--- config.mk ---
export PLATFORM = asap7
export DESIGN_NAME = uart_rx_fifo_flat
export DESIGN_NICKNAME = d
export VERILOG_FILES = /design/src/rtl/uart_rx_fifo_if.sv /design/src/rtl/uart_rx_fifo.sv /design/src/flat_wrapper.sv
export SDC_FILE = /design/constraint.sdc
export NUM_CORES = 1
export LEC_CHECK = 0
export ABC_CLOCK_PERIOD_IN_PS = 620
export BUFFER_PORTS_ARGS = -buffer_cell BUFx2_ASAP7_75t_R
export CAP_MARGIN = 20
export CORE_ASPECT_RATIO = 1.75
export CORE_UTILIZATION = 37
export CORNER = TC
export DETAILED_ROUTE_END_ITERATION = 8
export HOLD_SLACK_MARGIN = 2.0
export PLACE_DENSITY = 0.64
export SYNTH_ARGS = -nofsm -noshare
export SYNTH_HDL_FRONTEND = slang
export SYNTH_SLANG_ARGS = --single-unit
--- constraint.sdc ---
# times in ps, capacitances in fF
create_clock -name clk_i -period 620 [get_ports clk_i]
set_input_delay 62 -clock clk_i [delete_from_list [all_inputs] [get_ports clk_i]]
set_output_delay 62 -clock clk_i [all_outputs]
set_load 2 [all_outputs]
--- src/rtl/uart_rx_fifo_if.sv ---
// Consumer-side handshake bundle of uart_rx_fifo: head-of-FIFO word, valid, ready and occupancy.
// The receiver drives it through the master modport and the consumer uses the slave modport.
interface uart_rx_fifo_if #(
  parameter int DATA_W = 8,
  parameter int DEPTH  = 16
);
  logic [DATA_W-1:0]          tx_o;
  logic                       tx_o_v;
  logic                       rdy_i;
  logic [$clog2(DEPTH+1)-1:0] level_o;

  modport master (output tx_o, output tx_o_v, output level_o, input rdy_i);
  modport slave  (input tx_o, input tx_o_v, input level_o, output rdy_i);
endinterface

--- src/rtl/uart_rx_fifo.sv ---
// Single-clock oversampling UART receiver feeding a first-word-fall-through FIFO.
// A tick counter paces sampling, and a valid/ready pop lets the consumer apply backpressure.
module uart_rx_fifo #(
  parameter int CLK_FREQ = 12000000,
  parameter int BAUD     = 115200,
  parameter int OS       = 16,
  parameter int DATA_W   = 8,
  parameter int PARITY   = 0,
  parameter int DEPTH    = 16
) (
  input  logic           clk_i,
  input  logic           rstn_i,
  input  logic           rx_i,
  uart_rx_fifo_if.master bus,
  output logic           frame_err_o,
  output logic           par_err_o,
  output logic           ovf_o
);
  localparam int DIV = CLK_FREQ / (BAUD * OS);
  localparam int TW  = (DIV > 1) ? $clog2(DIV) : 1;
  localparam int OSW = $clog2(OS);
  localparam int BW  = $clog2(DATA_W + 1);
  localparam int AW  = $clog2(DEPTH);
  localparam int LW  = $clog2(DEPTH + 1);
  localparam logic ODD_PAR = (PARITY == 2) ? 1'b1 : 1'b0;

  typedef enum logic [2:0] {
    S_IDLE, S_START, S_DATA, S_PARITY, S_STOP, S_BREAK
  } state_t;

  logic              r_sync1, r_sync2;
  state_t            r_state;
  logic [TW-1:0]     r_tick_cnt;
  logic [OSW-1:0]    r_os_cnt;
  logic [BW-1:0]     r_bit_cnt;
  logic [DATA_W-1:0] r_shift;
  logic              r_par_flag;
  logic              r_push;
  logic [DATA_W-1:0] r_push_data;
  logic              r_frame_err;
  logic              r_par_err;
  logic              r_ovf;
  logic [DATA_W-1:0] r_mem [DEPTH];
  logic [AW-1:0]     r_wr_ptr, r_rd_ptr;
  logic [LW-1:0]     r_level;

  logic w_rx_s, w_tick, w_mid, w_bit_end, w_empty, w_full, w_pop, w_wr;

  assign w_rx_s    = r_sync2;
  assign w_tick    = (r_state != S_IDLE) && (r_tick_cnt == TW'(DIV - 1));
  assign w_mid     = w_tick && (r_os_cnt == OSW'(OS / 2 - 1));
  assign w_bit_end = w_tick && (r_os_cnt == OSW'(OS - 1));
  assign w_empty   = (r_level == {LW{1'b0}});
  assign w_full    = (r_level == LW'(DEPTH));
  assign w_pop     = !w_empty && bus.rdy_i;
  // At full a push only lands when a pop frees the head slot in the same cycle.
  assign w_wr      = r_push && (!w_full || w_pop);

  // Two-flop synchroniser for the asynchronous line, idling high.
  always_ff @(posedge clk_i) begin
    if (!rstn_i) begin
      r_sync1 <= 1'b1;
      r_sync2 <= 1'b1;
    end else begin
      r_sync1 <= rx_i;
      r_sync2 <= r_sync1;
    end
  end

  // Oversampling tick divider, parked at zero while the receiver is idle.
  always_ff @(posedge clk_i) begin
    if (!rstn_i || r_state == S_IDLE) begin
      r_tick_cnt <= {TW{1'b0}};
    end else if (r_tick_cnt == TW'(DIV - 1)) begin
      r_tick_cnt <= {TW{1'b0}};
    end else begin
      r_tick_cnt <= r_tick_cnt + TW'(1);
    end
  end

  // Frame receive state machine with registered push request and error pulses.
  always_ff @(posedge clk_i) begin
    if (!rstn_i) begin
      r_state     <= S_IDLE;
      r_os_cnt    <= {OSW{1'b0}};
      r_bit_cnt   <= {BW{1'b0}};
      r_shift     <= {DATA_W{1'b0}};
      r_par_flag  <= 1'b0;
      r_push      <= 1'b0;
      r_push_data <= {DATA_W{1'b0}};
      r_frame_err <= 1'b0;
      r_par_err   <= 1'b0;
    end else begin
      r_push      <= 1'b0;
      r_frame_err <= 1'b0;
      r_par_err   <= 1'b0;
      case (r_state)
        S_IDLE: begin
          r_os_cnt   <= {OSW{1'b0}};
          r_bit_cnt  <= {BW{1'b0}};
          r_par_flag <= 1'b0;
          if (!w_rx_s) r_state <= S_START;
        end
        S_START: begin
          if (w_mid) begin
            r_os_cnt <= {OSW{1'b0}};
            r_state  <= w_rx_s ? S_IDLE : S_DATA;
          end else if (w_tick) begin
            r_os_cnt <= r_os_cnt + OSW'(1);
          end
        end
        S_DATA: begin
          if (w_bit_end) begin
            r_os_cnt  <= {OSW{1'b0}};
            r_shift   <= {w_rx_s, r_shift[DATA_W-1:1]};
            r_bit_cnt <= r_bit_cnt + BW'(1);
            if (r_bit_cnt == BW'(DATA_W - 1)) r_state <= (PARITY != 0) ? S_PARITY : S_STOP;
          end else if (w_tick) begin
            r_os_cnt <= r_os_cnt + OSW'(1);
          end
        end
        S_PARITY: begin
          if (w_bit_end) begin
            r_os_cnt   <= {OSW{1'b0}};
            r_par_flag <= w_rx_s ^ (^r_shift) ^ ODD_PAR;
            r_state    <= S_STOP;
          end else if (w_tick) begin
            r_os_cnt <= r_os_cnt + OSW'(1);
          end
        end
        S_STOP: begin
          if (w_bit_end) begin
            r_os_cnt <= {OSW{1'b0}};
            if (!w_rx_s) begin
              r_frame_err <= 1'b1;
              r_state     <= S_BREAK;
            end else if (r_par_flag) begin
              r_par_err <= 1'b1;
              r_state   <= S_IDLE;
            end else begin
              r_push      <= 1'b1;
              r_push_data <= r_shift;
              r_state     <= S_IDLE;
            end
          end else if (w_tick) begin
            r_os_cnt <= r_os_cnt + OSW'(1);
          end
        end
        S_BREAK: begin
          if (w_rx_s) r_state <= S_IDLE;
        end
        default: r_state <= S_IDLE;
      endcase
    end
  end

  // FIFO storage; contents need no reset because the head is masked while empty.
  always_ff @(posedge clk_i) begin
    if (w_wr) r_mem[r_wr_ptr] <= r_push_data;
  end

  // FIFO pointers, occupancy and overflow pulse.
  always_ff @(posedge clk_i) begin
    if (!rstn_i) begin
      r_wr_ptr <= {AW{1'b0}};
      r_rd_ptr <= {AW{1'b0}};
      r_level  <= {LW{1'b0}};
      r_ovf    <= 1'b0;
    end else begin
      r_ovf <= r_push && !w_wr;
      if (w_wr)  r_wr_ptr <= r_wr_ptr + AW'(1);
      if (w_pop) r_rd_ptr <= r_rd_ptr + AW'(1);
      case ({w_wr, w_pop})
        2'b10:   r_level <= r_level + LW'(1);
        2'b01:   r_level <= r_level - LW'(1);
        default: r_level <= r_level;
      endcase
    end
  end

  assign bus.tx_o    = w_empty ? {DATA_W{1'b0}} : r_mem[r_rd_ptr];
  assign bus.tx_o_v  = !w_empty;
  assign bus.level_o = r_level;
  assign frame_err_o = r_frame_err;
  assign par_err_o   = r_par_err;
  assign ovf_o       = r_ovf;
endmodule

--- src/flat_wrapper.sv ---
// flat-port wrapper written by rule: the top's interface ports become plain ports
module uart_rx_fifo_flat 
#(
  parameter int CLK_FREQ = 12000000,
  parameter int BAUD     = 115200,
  parameter int OS       = 16,
  parameter int DATA_W   = 8,
  parameter int PARITY   = 0,
  parameter int DEPTH    = 16
)
  (clk_i, rstn_i, rx_i, frame_err_o, par_err_o, ovf_o, bus_tx_o, bus_tx_o_v, bus_level_o, bus_rdy_i);
  uart_rx_fifo_if #(.DATA_W(DATA_W), .DEPTH(DEPTH)) bus_i ();
  input  logic clk_i;
  input  logic rstn_i;
  input  logic rx_i;
  output logic frame_err_o;
  output logic par_err_o;
  output logic ovf_o;
  output wire logic [$bits(bus_i.tx_o)-1:0] bus_tx_o;
  output wire logic [$bits(bus_i.tx_o_v)-1:0] bus_tx_o_v;
  output wire logic [$bits(bus_i.level_o)-1:0] bus_level_o;
  input wire logic [$bits(bus_i.rdy_i)-1:0] bus_rdy_i;
  assign bus_tx_o = bus_i.tx_o;
  assign bus_tx_o_v = bus_i.tx_o_v;
  assign bus_level_o = bus_i.level_o;
  assign bus_i.rdy_i = bus_rdy_i;
  uart_rx_fifo #(.CLK_FREQ(CLK_FREQ), .BAUD(BAUD), .OS(OS), .DATA_W(DATA_W), .PARITY(PARITY), .DEPTH(DEPTH)) u_core (.clk_i(clk_i), .rstn_i(rstn_i), .rx_i(rx_i), .bus(bus_i), .frame_err_o(frame_err_o), .par_err_o(par_err_o), .ovf_o(ovf_o));
endmodule
; ---- Word level (Yosys, flattened, before mapping)
; Memory sizes are Yosys's and may differ from the RTL's. A register that Yosys moved wholly into a read port is not among the register bits.
; Cells that the tools add are included.
[totals]
wordCells = 101
in_bits = 4
out_inout_bits = 17
mem_bits_rw = 128
memories = 1
ff_bits = 50
[classes]
eq_ne = 19
n_reduce_logical = 29
bitwise_logic = 2
add_sub_neg = 7
muxes = 27
[mem_list]
columns = memory, words, word_bits, rd, rd_clocked_by_memory_dff, write_ports, line_no
row1 = u_core.r_mem, 16, 8, 1, 1, 1, uart_rx_fifo.sv:43  ; logic [DATA_W-1:0] r_mem [DEPTH];
[op_table]
columns = cell, n
row1 = two-way mux 3 bit, 8
row2 = two-way mux 4 bit, 6
row3 = case mux 3 bit (6 select lines), 1
row4 = "adder 4 x 1 -> 4 bit, second input constant", 4
row5 = "inequality test 2 x 1 -> 1 bit, second input constant", 6
row6 = case mux 4 bit (3 select lines), 1
row7 = case mux 5 bit (2 select lines), 1
row8 = "== test 3 bit, second input constant", 3
row9 = "== test 4 x 3 -> 1 bit, second input constant", 2
row10 = two-way mux 8 bit, 1
row11 = case mux 4 bit (2 select lines), 1
row12 = AND reduction 4 bit, 2
row13 = XOR reduction 8 bit, 1
row14 = AND reduction 7 bit, 1
row15 = "== test 3 x 2 -> 1 bit, second input constant", 2
row16 = logical AND 1 bit, 6
row17 = two-way mux 1 bit, 6
row18 = AND reduction 2 bit, 3
row19 = nonzero test 2 bit, 3
row20 = nonzero test 3 bit, 2
row21 = "adder 5 x 1 -> 5 bit, second input constant", 1
row22 = "== test 5 bit, second input constant", 1
row23 = logical NOT 5 bit, 1
row24 = "subtractor 5 x 1 -> 5 bit, second input constant", 1
row25 = other kinds (16), 20

; ---- Logic depth before layout (Yosys ltp)
; Gate-level depths: netlist of the first run.
[logic_depth]
depth_word = 7
ltp_mapped = 9
mapped_depth_nobuf = 9

; ---- Worst setup path after synthesis of the first run
; Ideal clock, no wire load.
[synth_path]
path_kind = reg-to-reg
startpoint = reg u_core.r_level[3], in the netlist u_core.bus.level_o[3]
endpoint = reg u_core.r_level[3], in the netlist u_core.bus.level_o[3]
arrival_ps = 321.9
slack_ps = 276.7
synth_period_minus_slack_ps = 343.3
setup_time_ps = 21.4
path_buffers = 0
required_ps = 598.6
path_stages_with_launch = 10
cell_sequence = DFFHQNx1 > AND5x1 > OR3x1 > INVx1 > FAx1 > INVx1 > FAx1 > NOR3x1 > OR3x1 > AOI21x1
[synth_between]
elab_chain_len = 7
elab_cells_between_ends = 13
classes_between = 2 x add/sub / 3 x eq/ne / 1 x mux / 7 x reduce/logical
[synth_lines]
columns = item, line_no
row1 = "start, declared", uart_rx_fifo.sv:45  ; logic [LW-1:0] r_level;
row2 = "start signal, assigned", uart_rx_fifo.sv:167  ; r_level <= {LW{1'b0}};
row3 = "start signal, assigned", uart_rx_fifo.sv:174  ; 2'b10: r_level <= r_level + LW'(1);
row4 = "start signal, assigned", uart_rx_fifo.sv:175  ; 2'b01: r_level <= r_level - LW'(1);
row5 = logical NOT 5 bit, uart_rx_fifo.sv:53  ; assign w_empty = (r_level == {LW{1'b0}});
row6 = logical NOT 1 bit, uart_rx_fifo.sv:55  ; assign w_pop = !w_empty && bus.rdy_i;
row7 = logical AND 1 bit, uart_rx_fifo.sv:55
row8 = logical OR 1 bit, uart_rx_fifo.sv:57  ; assign w_wr = r_push && (!w_full || w_pop);
row9 = logical AND 1 bit, uart_rx_fifo.sv:57
row10 = == test 2 x 1 -> 1 bit / == test 2 bit (equally long branches), uart_rx_fifo.sv:173  ; case ({w_wr, w_pop})
row11 = case mux 5 bit (2 select lines) / nonzero test 2 bit (equally long branches), n/a
; Parallel ways exist; a longest one is shown, timed or not.
; A chain may end at the register's enable or synchronous reset.

==> impl_metrics.json, run 1 <==
{
  "place_ws_ps": 194,
  "r2r-start": "u_core.r_state[2]",
  "final_util_pct": 40.2,
  "num_io_pins": 21,
  "worstMarginPinSlew_ps": 196,
  "yosysTopAreaCellShare_pct": 40.9,
  "crit_required_ps": 558,
  "ant_nets": 0,
  "cp-start-kind": "register",
  "grt_max_degree": 45,
  "viasPerCell": 6.99,
  "crit_fanout": 33,
  "yosysMostFrequentCell": "DFFHQNx1",
  "nets": 1000,
  "whs_path_depth": 2,
  "final-max-slew-violation-count": 0,
  "grt_pass1_vias": 7797,
  "drt_first_iter_violations": 272,
  "fin_crit_ps": 524,
  "rsz0062_at_grt": "false",
  "rr_endpoint": "u_core.r_push_data[7]",
  "ys_ff_latch": 182,
  "cts_hold_buffers": 0,
  "grt_use_total_pct": 7.51,
  "htreeDepth": 4,
  "power.leakage_nw": 142,
  "period_share_pct": 84.5,
  "finalWirelength_mm": 2.59,
  "cts_num_sinks": 182,
  "crit_path_top_delay_cell": "INVx1",
  "overflow": 0,
  "hold_start": "rx_i",
  "synthTopCellsByArea": "DFFHQNx1 41%, NAND2x1 11%, OA211x2 7.7%",
  "fin_ws_ps": 95.8,
  "synth_common_cells": "182 x DFFHQNx1, 161 x NAND2x1, 107 x INVx1",
  "drcViolationCount": 0,
  "max_freq_mhz": 1910,
  "yosysWarnings": 1,
  "synth_top_area_cell": "DFFHQNx1",
  "timing_hold_violations_final": 0,
  "die_w_um": 16.2,
  "antenna_cells": 0,
  "tritoncts": "built",
  "worstPathArrival_ps": 462,
  "p_per_area_nw_per_um2": 7690,
  "clk_latency_ps": 80,
  "fill_cells": 1694,
  "syn_area_per_cell_um2": 0.127,
  "critical_path_class": "register to output port",
  "cts_root_buffer": "BUFx8",
  "via_count": 8312,
  "cts_made_buffers": 17,
  "syn_area_um2": 130,
  "fp.dieH_um": 26.8,
  "drive_gt1_share_pct": 32.6,
  "hpwl_mm": 1.84,
  "cts_setup_buffers": 0,
  "fin_skew_ps": 7.82,
  "min_to": "u_core.r_sync1",
  "die-area_um2": 433,
  "synth_cell_types": 30,
  "ir_drop_uv": 2850,
  "core_area_um2": 346,
  "setup_violations": 0,
  "ys_seq_area_share_pct": 40.9,
  "gp_congestion": 0.578,
  "reg2regPathDepth": 5,
  "synth.net_count": 1032,
  "areaGrowthSynthToFinish_pct": 7.13,
  "start_util_pct": 37.5,
  "clkSlewWorstSetupHoldPaths_ps": 14,
  "io_buffers": 20,
  "whs_ps": 6.58,
  "critPathMaxStageDelay_ps": 92,
  "hold_path_class": "input port to register",
  "drt_first_pass_iters": 4,
  "synth-async-reset-ratio_pct": 0,
  "cts_resized": 0,
  "grt_pass1_wl_mm": 4.07,
  "fp-row-count": 91,
  "status": "complete, no violations",
  "r2r_slack_ps": 224,
  "slew_headroom_pct": 38.8,
  "crit_chain": "BUFx3 -> INVx1 -> OA211x2 -> OR3x1 -> AND3x1 -> OA21x2 -> BUFx2",
  "synthCells": 1026,
  "fin_tns_setup_ps": 0,
  "cap_violations": 0,
  "clockBufferDepth": 2,
  "cp-end-kind": "output port",
  "ys.flop_type": "DFFHQNx1",
  "detail_route.wl_per_cell_um": 2.18
}
report_power, final:
group / total, mW / internal (mW) / leakage, nW / switching [mW]
Sequential: 0.390 / 0.368 / 39.4 / 0.0218
Clock: 0.377 / 0.222 / 11.0 / 0.155
Combinational: 0.303 / 0.154 / 91.6 / 0.149
Total: 1.07 / 0.744 / 142 / 0.326
logic make-up (layout without fill, tap and decap cells):
family                     count (synthesis)  after routing  share of synthesized area (%)
DFF                                      182            182                           40.9
xor gates and xnor gates                  12             12                           1.48
buffers and inverters                    183            164                           8.21
adders and majority gates                  2              2                          0.314
and+or+nand+nor                          386            386                           26.6
AOI/OAI and AO/OA                        261            261                           22.5
flip-flops by register name, indices dropped and copies added (netlist names), named ones only:
name / count
u_core.r_mem: 128
u_core.r_sync2: 1
u_core.bus.level_o: 5
u_core.r_state: 3
u_core.r_tick_cnt: 3
u_core.r_bit_cnt: 4
u_core.ovf_o: 1
u_core.r_os_cnt: 4
u_core.r_sync1: 1
u_core.par_err_o: 1
u_core.r_push_data: 8
u_core.r_rd_ptr: 4
u_core.r_par_flag: 1
u_core.frame_err_o: 1
u_core.r_push: 1
u_core.r_wr_ptr: 4
u_core.r_shift: 8
area by class of cell:
| type | instances | area (µm²) | area share (%) |
|---|---|---|---|
| clock inverters | 9 | 1.60 | 1.15 |
| flip-flops and latches | 182 | 53.1 | 38.2 |
| well taps | 182 | 5.31 | 3.82 |
| multi-input cells | 661 | 66.1 | 47.5 |
| inverters | 107 | 4.68 | 3.36 |
| clock buffers | 23 | 6.28 | 4.52 |
| repair buffers | 25 | 2.01 | 1.45 |
worst max-delay path by stage:
stage	startpoint	endpoint	cells past startpoint
after floorplan	u_core.bus.level_o[3]	u_core.bus.level_o[3]	9
after global placement	register	bus_tx_o[3]	7
after detailed placement	register	bus_tx_o[3]	7
after CTS	register	bus_tx_o[3]	7
after global routing	register	bus_tx_o[0]	7
final	register	bus_tx_o[0]	7
worst max-delay path, delay by kind of cell (launching register included):
kind / cells / cell delay (ps)
buffers and inverters: 3 / 155
AO/OA/AOI/OAI: 2 / 107
AND/OR/NAND/NOR: 2 / 51
flip-flops: 1 / 49
metrics by stage:
step | area [µm²] | std cells | power (mW)
6_report | 139 | 1189 | 1.07
5_1_grt | 139 | 1189 | 1.10
4_1_cts | 139 | 1189 | 1.07
3_5_place_dp | 131 | 1157 | 0.704
3_3_place_gp | 131 | 1157 | 0.703
2_1_floorplan | 130 | 1026 | 0.646
cell usage in the layout, fill, tap and decap left out, types with 13 or more instances in the layout:
master    instances
BUFx16f          16
OA211x2          86
OR2x2            13
AND2x2           77
DFFHQNx1        181
NAND2x1         161
AND3x1           47
BUFx2            23
OR3x1            47
INVx1           107
OA21x2           81
AOI21x1          69
metal layers:
metal  wire length, µm  track usage (%)  up-vias
M1                   -                -     3349
M2                 902             14.2     4594
M3                1440             17.1      312
M4                 123             1.59       57
M5                 127             3.36        0
M6                   0                0        0
M7                   0                0        -
Note: power is estimated with default switching activity, not from simulation.
==> run 2: changes to the inputs <==
--- a/config.mk
+++ b/config.mk
@@ -5,7 +5,8 @@
 export SDC_FILE = /design/constraint.sdc
 export NUM_CORES = 1
 export LEC_CHECK = 0
-export ABC_CLOCK_PERIOD_IN_PS = 620
+export ABC_AREA = 1
+export ABC_CLOCK_PERIOD_IN_PS = 435
 export BUFFER_PORTS_ARGS = -buffer_cell BUFx2_ASAP7_75t_R
 export CAP_MARGIN = 20
 export CORE_ASPECT_RATIO = 1.75
@@ -13,7 +14,7 @@
 export CORNER = TC
 export DETAILED_ROUTE_END_ITERATION = 8
 export HOLD_SLACK_MARGIN = 2.0
-export PLACE_DENSITY = 0.64
+export PLACE_DENSITY = 0.66
 export SYNTH_ARGS = -nofsm -noshare
 export SYNTH_HDL_FRONTEND = slang
 export SYNTH_SLANG_ARGS = --single-unit
==> constraint.sdc (replaced) <==
# times in ps, capacitances in fF
create_clock -name clk_i -period 435 [get_ports clk_i]
set_input_delay 43.5 -clock clk_i [delete_from_list [all_inputs] [get_ports clk_i]]
set_output_delay 43.5 -clock clk_i [all_outputs]
set_load 2 [all_outputs]
==> impl_metrics.json, run 2 <==
{
  "status": "complete, no violations",
  "die-area_um2": 445,
  "worstPathArrival_ps": 380,
  "ir_drop_uv": 3440,
  "seqPwrFrac_pct": 35.8,
  "via_count": 7834,
  "fin_crit_ps": 424,
  "critPathMaxStageDelay_ps": 67,
  "ys_seq_area_share_pct": 39.6,
  "synth_comb_area_leader": "compound AO/OA/AOI/OAI gates",
  "cts_root_buffer": "BUFx8",
  "hold_path_class": "input port to register",
  "rsz0062_at_grt": "false",
  "core_area_um2": 355,
  "slew_headroom_pct": 25.3,
  "gp_congestion": 0.565,
  "power.leakage_nw": 143,
  "synth-compound-area-share_pct": 32.3,
  "detail_route.wl_per_cell_um": 1.93,
  "most-common-layout-cells": "189 x AOI21x1, 181 x DFFHQNx1, 145 x AO21x1, 127 x NOR2x1, 65 x INVx1",
  "htreeDepth": 4,
  "cp-end-kind": "output port",
  "synth_common_cells": "189 x AOI21x1, 182 x DFFHQNx1, 145 x AO21x1",
  "synth.net_count": 1005,
  "crit_path_top_delay_cell": "BUFx3",
  "timing_hold_violations_final": 0,
  "synthCells": 999,
  "pwr-share-clk_pct": 38.6,
  "synthTopCellsByArea": "DFFHQNx1 40%, AOI21x1 16%, AO21x1 9.5%",
  "grt_use_total_pct": 6.62,
  "yosysTopAreaCellShare_pct": 39.6,
  "syn_area_um2": 134,
  "fp-row-count": 92,
  "cts_num_sinks": 182,
  "grt_max_degree": 65,
  "finalWirelength_mm": 2.29,
  "drt_first_iter_violations": 107,
  "cts_setup_buffers": 0,
  "clockBufferDepth": 2,
  "drcViolationCount": 0,
  "critical_path_class": "register to output port",
  "fin_tns_setup_ps": 0,
  "synth_cell_types": 35,
  "crit_required_ps": 392,
  "top_register": "u_core.r_mem",
  "cap_violations": 0,
  "cp-start-kind": "register",
  "tritoncts": "built",
  "synthAdderAreaFrac_pct": 0.305,
  "final_common_cell": "AOI21x1",
  "fp.dieH_um": 27.2,
  "synthSimpleGateAreaFrac_pct": 18.2,
  "fill_cells": 1724,
  "drive_gt1_share_pct": 14.2,
  "antenna_cells": 0,
  "synth_xor_area_share_pct": 1.08,
  "start_util_pct": 37.7,
  "top_regs": "u_core.r_mem (128), u_core.r_push_data (8), u_core.r_shift (8)",
  "io_buffers": 20,
  "max_freq_mhz": 2360,
  "num_io_pins": 21,
  "period_share_pct": 97.4,
  "syn_area_per_cell_um2": 0.134,
  "ys.flop_type": "DFFHQNx1",
  "ys_ff_latch": 182,
  "dp_cells": 1152,
  "grt_pass1_vias": 7709,
  "fin_skew_ps": 8.72,
  "die_w_um": 16.4,
  "netSwitchingFraction_pct": 30.4,
  "viasPerCell": 6.61,
  "clk_latency_ps": 81,
  "drt_first_pass_iters": 4,
  "grt_pass1_wl_mm": 3.75,
  "yosysWarnings": 1,
  "final-max-slew-violation-count": 0,
  "yosysMostFrequentCell": "AOI21x1",
  "crit_fanout": 64,
  "ant_nets": 0,
  "worstMarginPinSlew_ps": 239,
  "comb_power_share_pct": 25.7,
  "p_per_area_nw_per_um2": 10400,
  "largest_register_ff_count": 128,
  "overflow": 0,
  "setup_violations": 0,
  "hpwl_mm": 1.67,
  "instances_no_fill": 1186,
  "cts_made_buffers": 17,
  "areaGrowthSynthToFinish_pct": 6.97,
  "switchingPower_uw": 453,
  "synth_top_area_cell": "DFFHQNx1",
  "internal-power_mw": 1.03,
  "synth-async-reset-ratio_pct": 0,
  "clkSlewWorstSetupHoldPaths_ps": 14,
  "crit_chain": "BUFx3 -> AO21x1 -> AO21x1 -> AOI21x1 -> OAI21x1 -> AOI21x1 -> BUFx2",
  "nets": 996
}
==> run 2: cells by family after synthesis <==
group,after synthesis
AOI/OAI and AO/OA,407
xor gates and xnor gates,9
adders and majority gates,2
buffers and inverters,145
DFF,182
and+or+nand+nor,254
==> run 2: what timing repair did <==
item / CTS / global route
gates resized for setup: 0 / 0
hold buffers: 2 / 1
endpoints found under the hold margin: 2 / 1
==> run 2: layer usage <==
layer / wire (µm) / share of wire (%) / track usage, %
M3: 1340 / 58 / 15.7
M2: 817 / 36 / 12.6
M6: 0 / 0 / 0
M7: 0 / 0 / 0
M4: 93 / 4.1 / 1.63
M5: 40 / 1.7 / 1.76
==> run 2: worst max-delay path, delay by kind of cell (launching register included) <==
family                 cells  cell delay (ps)
AO/OA/AOI/OAI              5              120
buffers and inverters      2               93
flip-flops                 1               62
==> run 2: worst paths after layout <==
| kind | startpoint | slack, ps | cells past startpoint | end |
|---|---|---|---|---|
| max | register | 11 | 7 | bus_tx_o[0] |
| min | rstn_i | 7 | 2 | u_core.r_sync2 |
| max reg2reg | u_core.bus.level_o[0] | 38 | 12 | u_core.bus.level_o[3] |
| min reg2reg | u_core.r_sync1 | 46 | 1 | u_core.r_sync2 |
==> run 2: area by class of cell <==
cell class	instances	area (µm²)	share of cell area, %
Inverter	69	3.11	2.17
Multi-Input combinational cell	672	69.6	48.5
Clock inverter	5	0.889	0.620
Tap cell	184	5.37	3.74
Clock buffer	26	7.39	5.15
Sequential cell	182	53.1	37.0
Timing Repair Buffer	48	3.98	2.78
==> run 2: power groups by stage <==
stage	sequential (mW)	clock, mW	combinational (mW)
6_report	0.532	0.574	0.382
5_1_grt	0.532	0.595	0.402
4_1_cts	0.533	0.581	0.385
3_5_place_dp	0.546	0	0.384
3_3_place_gp	0.546	0	0.383
2_1_floorplan	0.544	0	0.316
==> run 2: metrics by stage <==
stage | cell area, µm² | hold WS, ps | total power, mW | worst slack, ps | util, %
2_1_floorplan | 134 | 45.7 | 0.860 | 62.2 | -
3_3_place_gp | 135 | 46.4 | 0.929 | 42.9 | 38.0
3_5_place_dp | 135 | 46.3 | 0.931 | 38.4 | 38.0
4_1_cts | 143 | 3.45 | 1.50 | 16.9 | 40.3
5_1_grt | 143 | 4.83 | 1.53 | 2.27 | 40.3
6_report | 143 | 6.88 | 1.49 | 11.4 | 40.3
==> run 3: changes to the inputs <==
--- a/config.mk
+++ b/config.mk
@@ -14,7 +14,7 @@
 export CORNER = TC
 export DETAILED_ROUTE_END_ITERATION = 8
 export HOLD_SLACK_MARGIN = 2.0
-export PLACE_DENSITY = 0.66
+export PLACE_DENSITY_LB_ADDON = 0.12
 export SYNTH_ARGS = -nofsm -noshare
 export SYNTH_HDL_FRONTEND = slang
 export SYNTH_SLANG_ARGS = --single-unit
==> impl_metrics.json, run 3 (synthesis results as in run 2) <==
{
  "start_util_pct": 37.7,
  "drt_first_pass_iters": 4,
  "top_register": "u_core.r_mem",
  "via_count": 7962,
  "overflow": 0,
  "power.leakage_nw": 142,
  "ant_nets": 0,
  "fin_crit_ps": 415,
  "slew_headroom_pct": 24.0,
  "crit_fanout": 18,
  "netSwitchingFraction_pct": 31.2,
  "whs_ps": 8.72,
  "htreeDepth": 4,
  "internal-power_uw": 977,
  "hpwl_mm": 1.82,
  "comb_power_share_pct": 27.3,
  "ir_drop_uv": 3280,
  "worstPathArrival_ps": 371,
  "core_area_um2": 355,
  "seqPwrFrac_pct": 37.5,
  "final_cell_area_um2": 142,
  "antenna_cells": 0,
  "clk_latency_ps": 81,
  "pwr-share-clk_pct": 35.2,
  "setup_violations": 0,
  "final-max-slew-violation-count": 0,
  "clkSlewWorstSetupHoldPaths_ps": 14,
  "period_share_pct": 95.4,
  "nets": 999,
  "largest_register_ff_count": 128,
  "cts_made_buffers": 17,
  "cts_resized": 0,
  "drt_first_iter_violations": 124,
  "viasPerCell": 6.72,
  "cts_root_buffer": "BUFx8",
  "cap_violations": 0,
  "cp-end-kind": "output port",
  "placed_cell_area_um2": 135,
  "top_regs": "u_core.r_mem (128), u_core.r_push_data (8), u_core.r_shift (8)",
  "p_per_area_nw_per_um2": 10000,
  "gp_congestion": 0.535,
  "grt_pass1_vias": 7599,
  "rsz0062_at_grt": "false",
  "fp-row-count": 92,
  "finalWirelength_mm": 2.54,
  "wl_m4_um": 88,
  "tritoncts": "built",
  "grt_use_total_pct": 7.27,
  "timing_hold_violations_final": 0,
  "cts_num_sinks": 182,
  "io_buffers": 20,
  "grt_pass1_wl_mm": 4.00,
  "wl_m2_um": 944,
  "grt_max_degree": 65,
  "die-area_um2": 445,
  "cp-start-kind": "register",
  "areaGrowthSynthToFinish_pct": 5.89,
  "die_w_um": 16.4,
  "max_freq_mhz": 2410,
  "hold_path_class": "input port to register",
  "fin_skew_ps": 8.20,
  "clockBufferDepth": 2,
  "final_common_cell": "AOI21x1",
  "fp.dieH_um": 27.2,
  "drive_gt1_share_pct": 14.0,
  "switchingPower_uw": 443,
  "worstMarginPinSlew_ps": 243,
  "drcViolationCount": 0,
  "num_io_pins": 21,
  "wl_m3_mm": 1.48,
  "critical_path_class": "register to output port",
  "fin_tns_setup_ps": 0,
  "crit_required_ps": 392,
  "most-common-layout-cells": "189 x AOI21x1, 181 x DFFHQNx1, 145 x AO21x1, 127 x NOR2x1, 65 x INVx1",
  "detail_route.wl_per_cell_um": 2.15,
  "status": "complete, no violations"
}
## run 3: changes by cell type in the layout (fill, tap and decap cells not counted), sizes merged
cell     before  now
CKINVDC       2    0
BUF          74   75
INV          72   71
## run 3: layer usage
| metal | up-vias | GRT usage, % | part of all wire (%) |
|---|---|---|---|
| M1 | 3306 | - | - |
| M2 | 4480 | 14.3 | 37 |
| M3 | 147 | 17.1 | 58 |
| M4 | 29 | 1.72 | 3.5 |
| M5 | 0 | 1.66 | 1.4 |
| M6 | 0 | 0 | 0 |
| M7 | - | 0 | 0 |
## run 3: path summary, 6_finish.rpt
kind,to,slack [ps],start,cells past startpoint
min,u_core.r_sync2,9,rstn_i,2
max reg2reg,u_core.bus.level_o[3],46,u_core.bus.level_o[0],12
min reg2reg,u_core.r_sync2,47,u_core.r_sync1,1
max,bus_tx_o[6],20,register,8
## run 3: through the flow
| stage | total power [mW] | setup WS (ps) | utilization, % | std cells |
|---|---|---|---|---|
| finish | 1.42 | 20.1 | 39.9 | 1184 |
| global route | 1.46 | 4.41 | 39.9 | 1184 |
| CTS | 1.43 | 18.1 | 39.9 | 1184 |
| detailed placement | 0.939 | 41.1 | 38.0 | 1155 |
| global placement | 0.939 | 42.6 | 38.0 | 1155 |
| floorplan | 0.860 | 62.2 | - | 999 |
## run 3: area by class of cell
class	count	area (µm²)
clock buffers	24	6.34
clock inverters	2	0.175
fillers	1811	213
inverters	69	3.11
multi-input cells	672	69.6
flip-flops and latches	182	53.1
well taps	184	5.37
repair buffers	51	4.30
## run 3: worst max-delay path, cell delays in order (launching register included)
cell and delay (ps):
DFFHQNx1 55, INVx1 53, BUFx6f 45, AO21x1 27, AO21x1 26, AOI21x1 16, OAI21x1 19, AOI21x1 18
BUFx2 26
## run 3: power groups by stage
stage,clock [mW],combinational (mW),sequential [mW]
after CTS,0.508,0.393,0.533
final,0.500,0.387,0.533
after detailed placement,0,0.392,0.547
after global placement,0,0.392,0.547
after global routing,0.521,0.409,0.533
after floorplan,0,0.316,0.544
## run 3: timing repair
item                      4_1_cts  5_1_grt
hold endpoints to repair        2        0
setup buffers                   0        0
hold buffers                    3        0
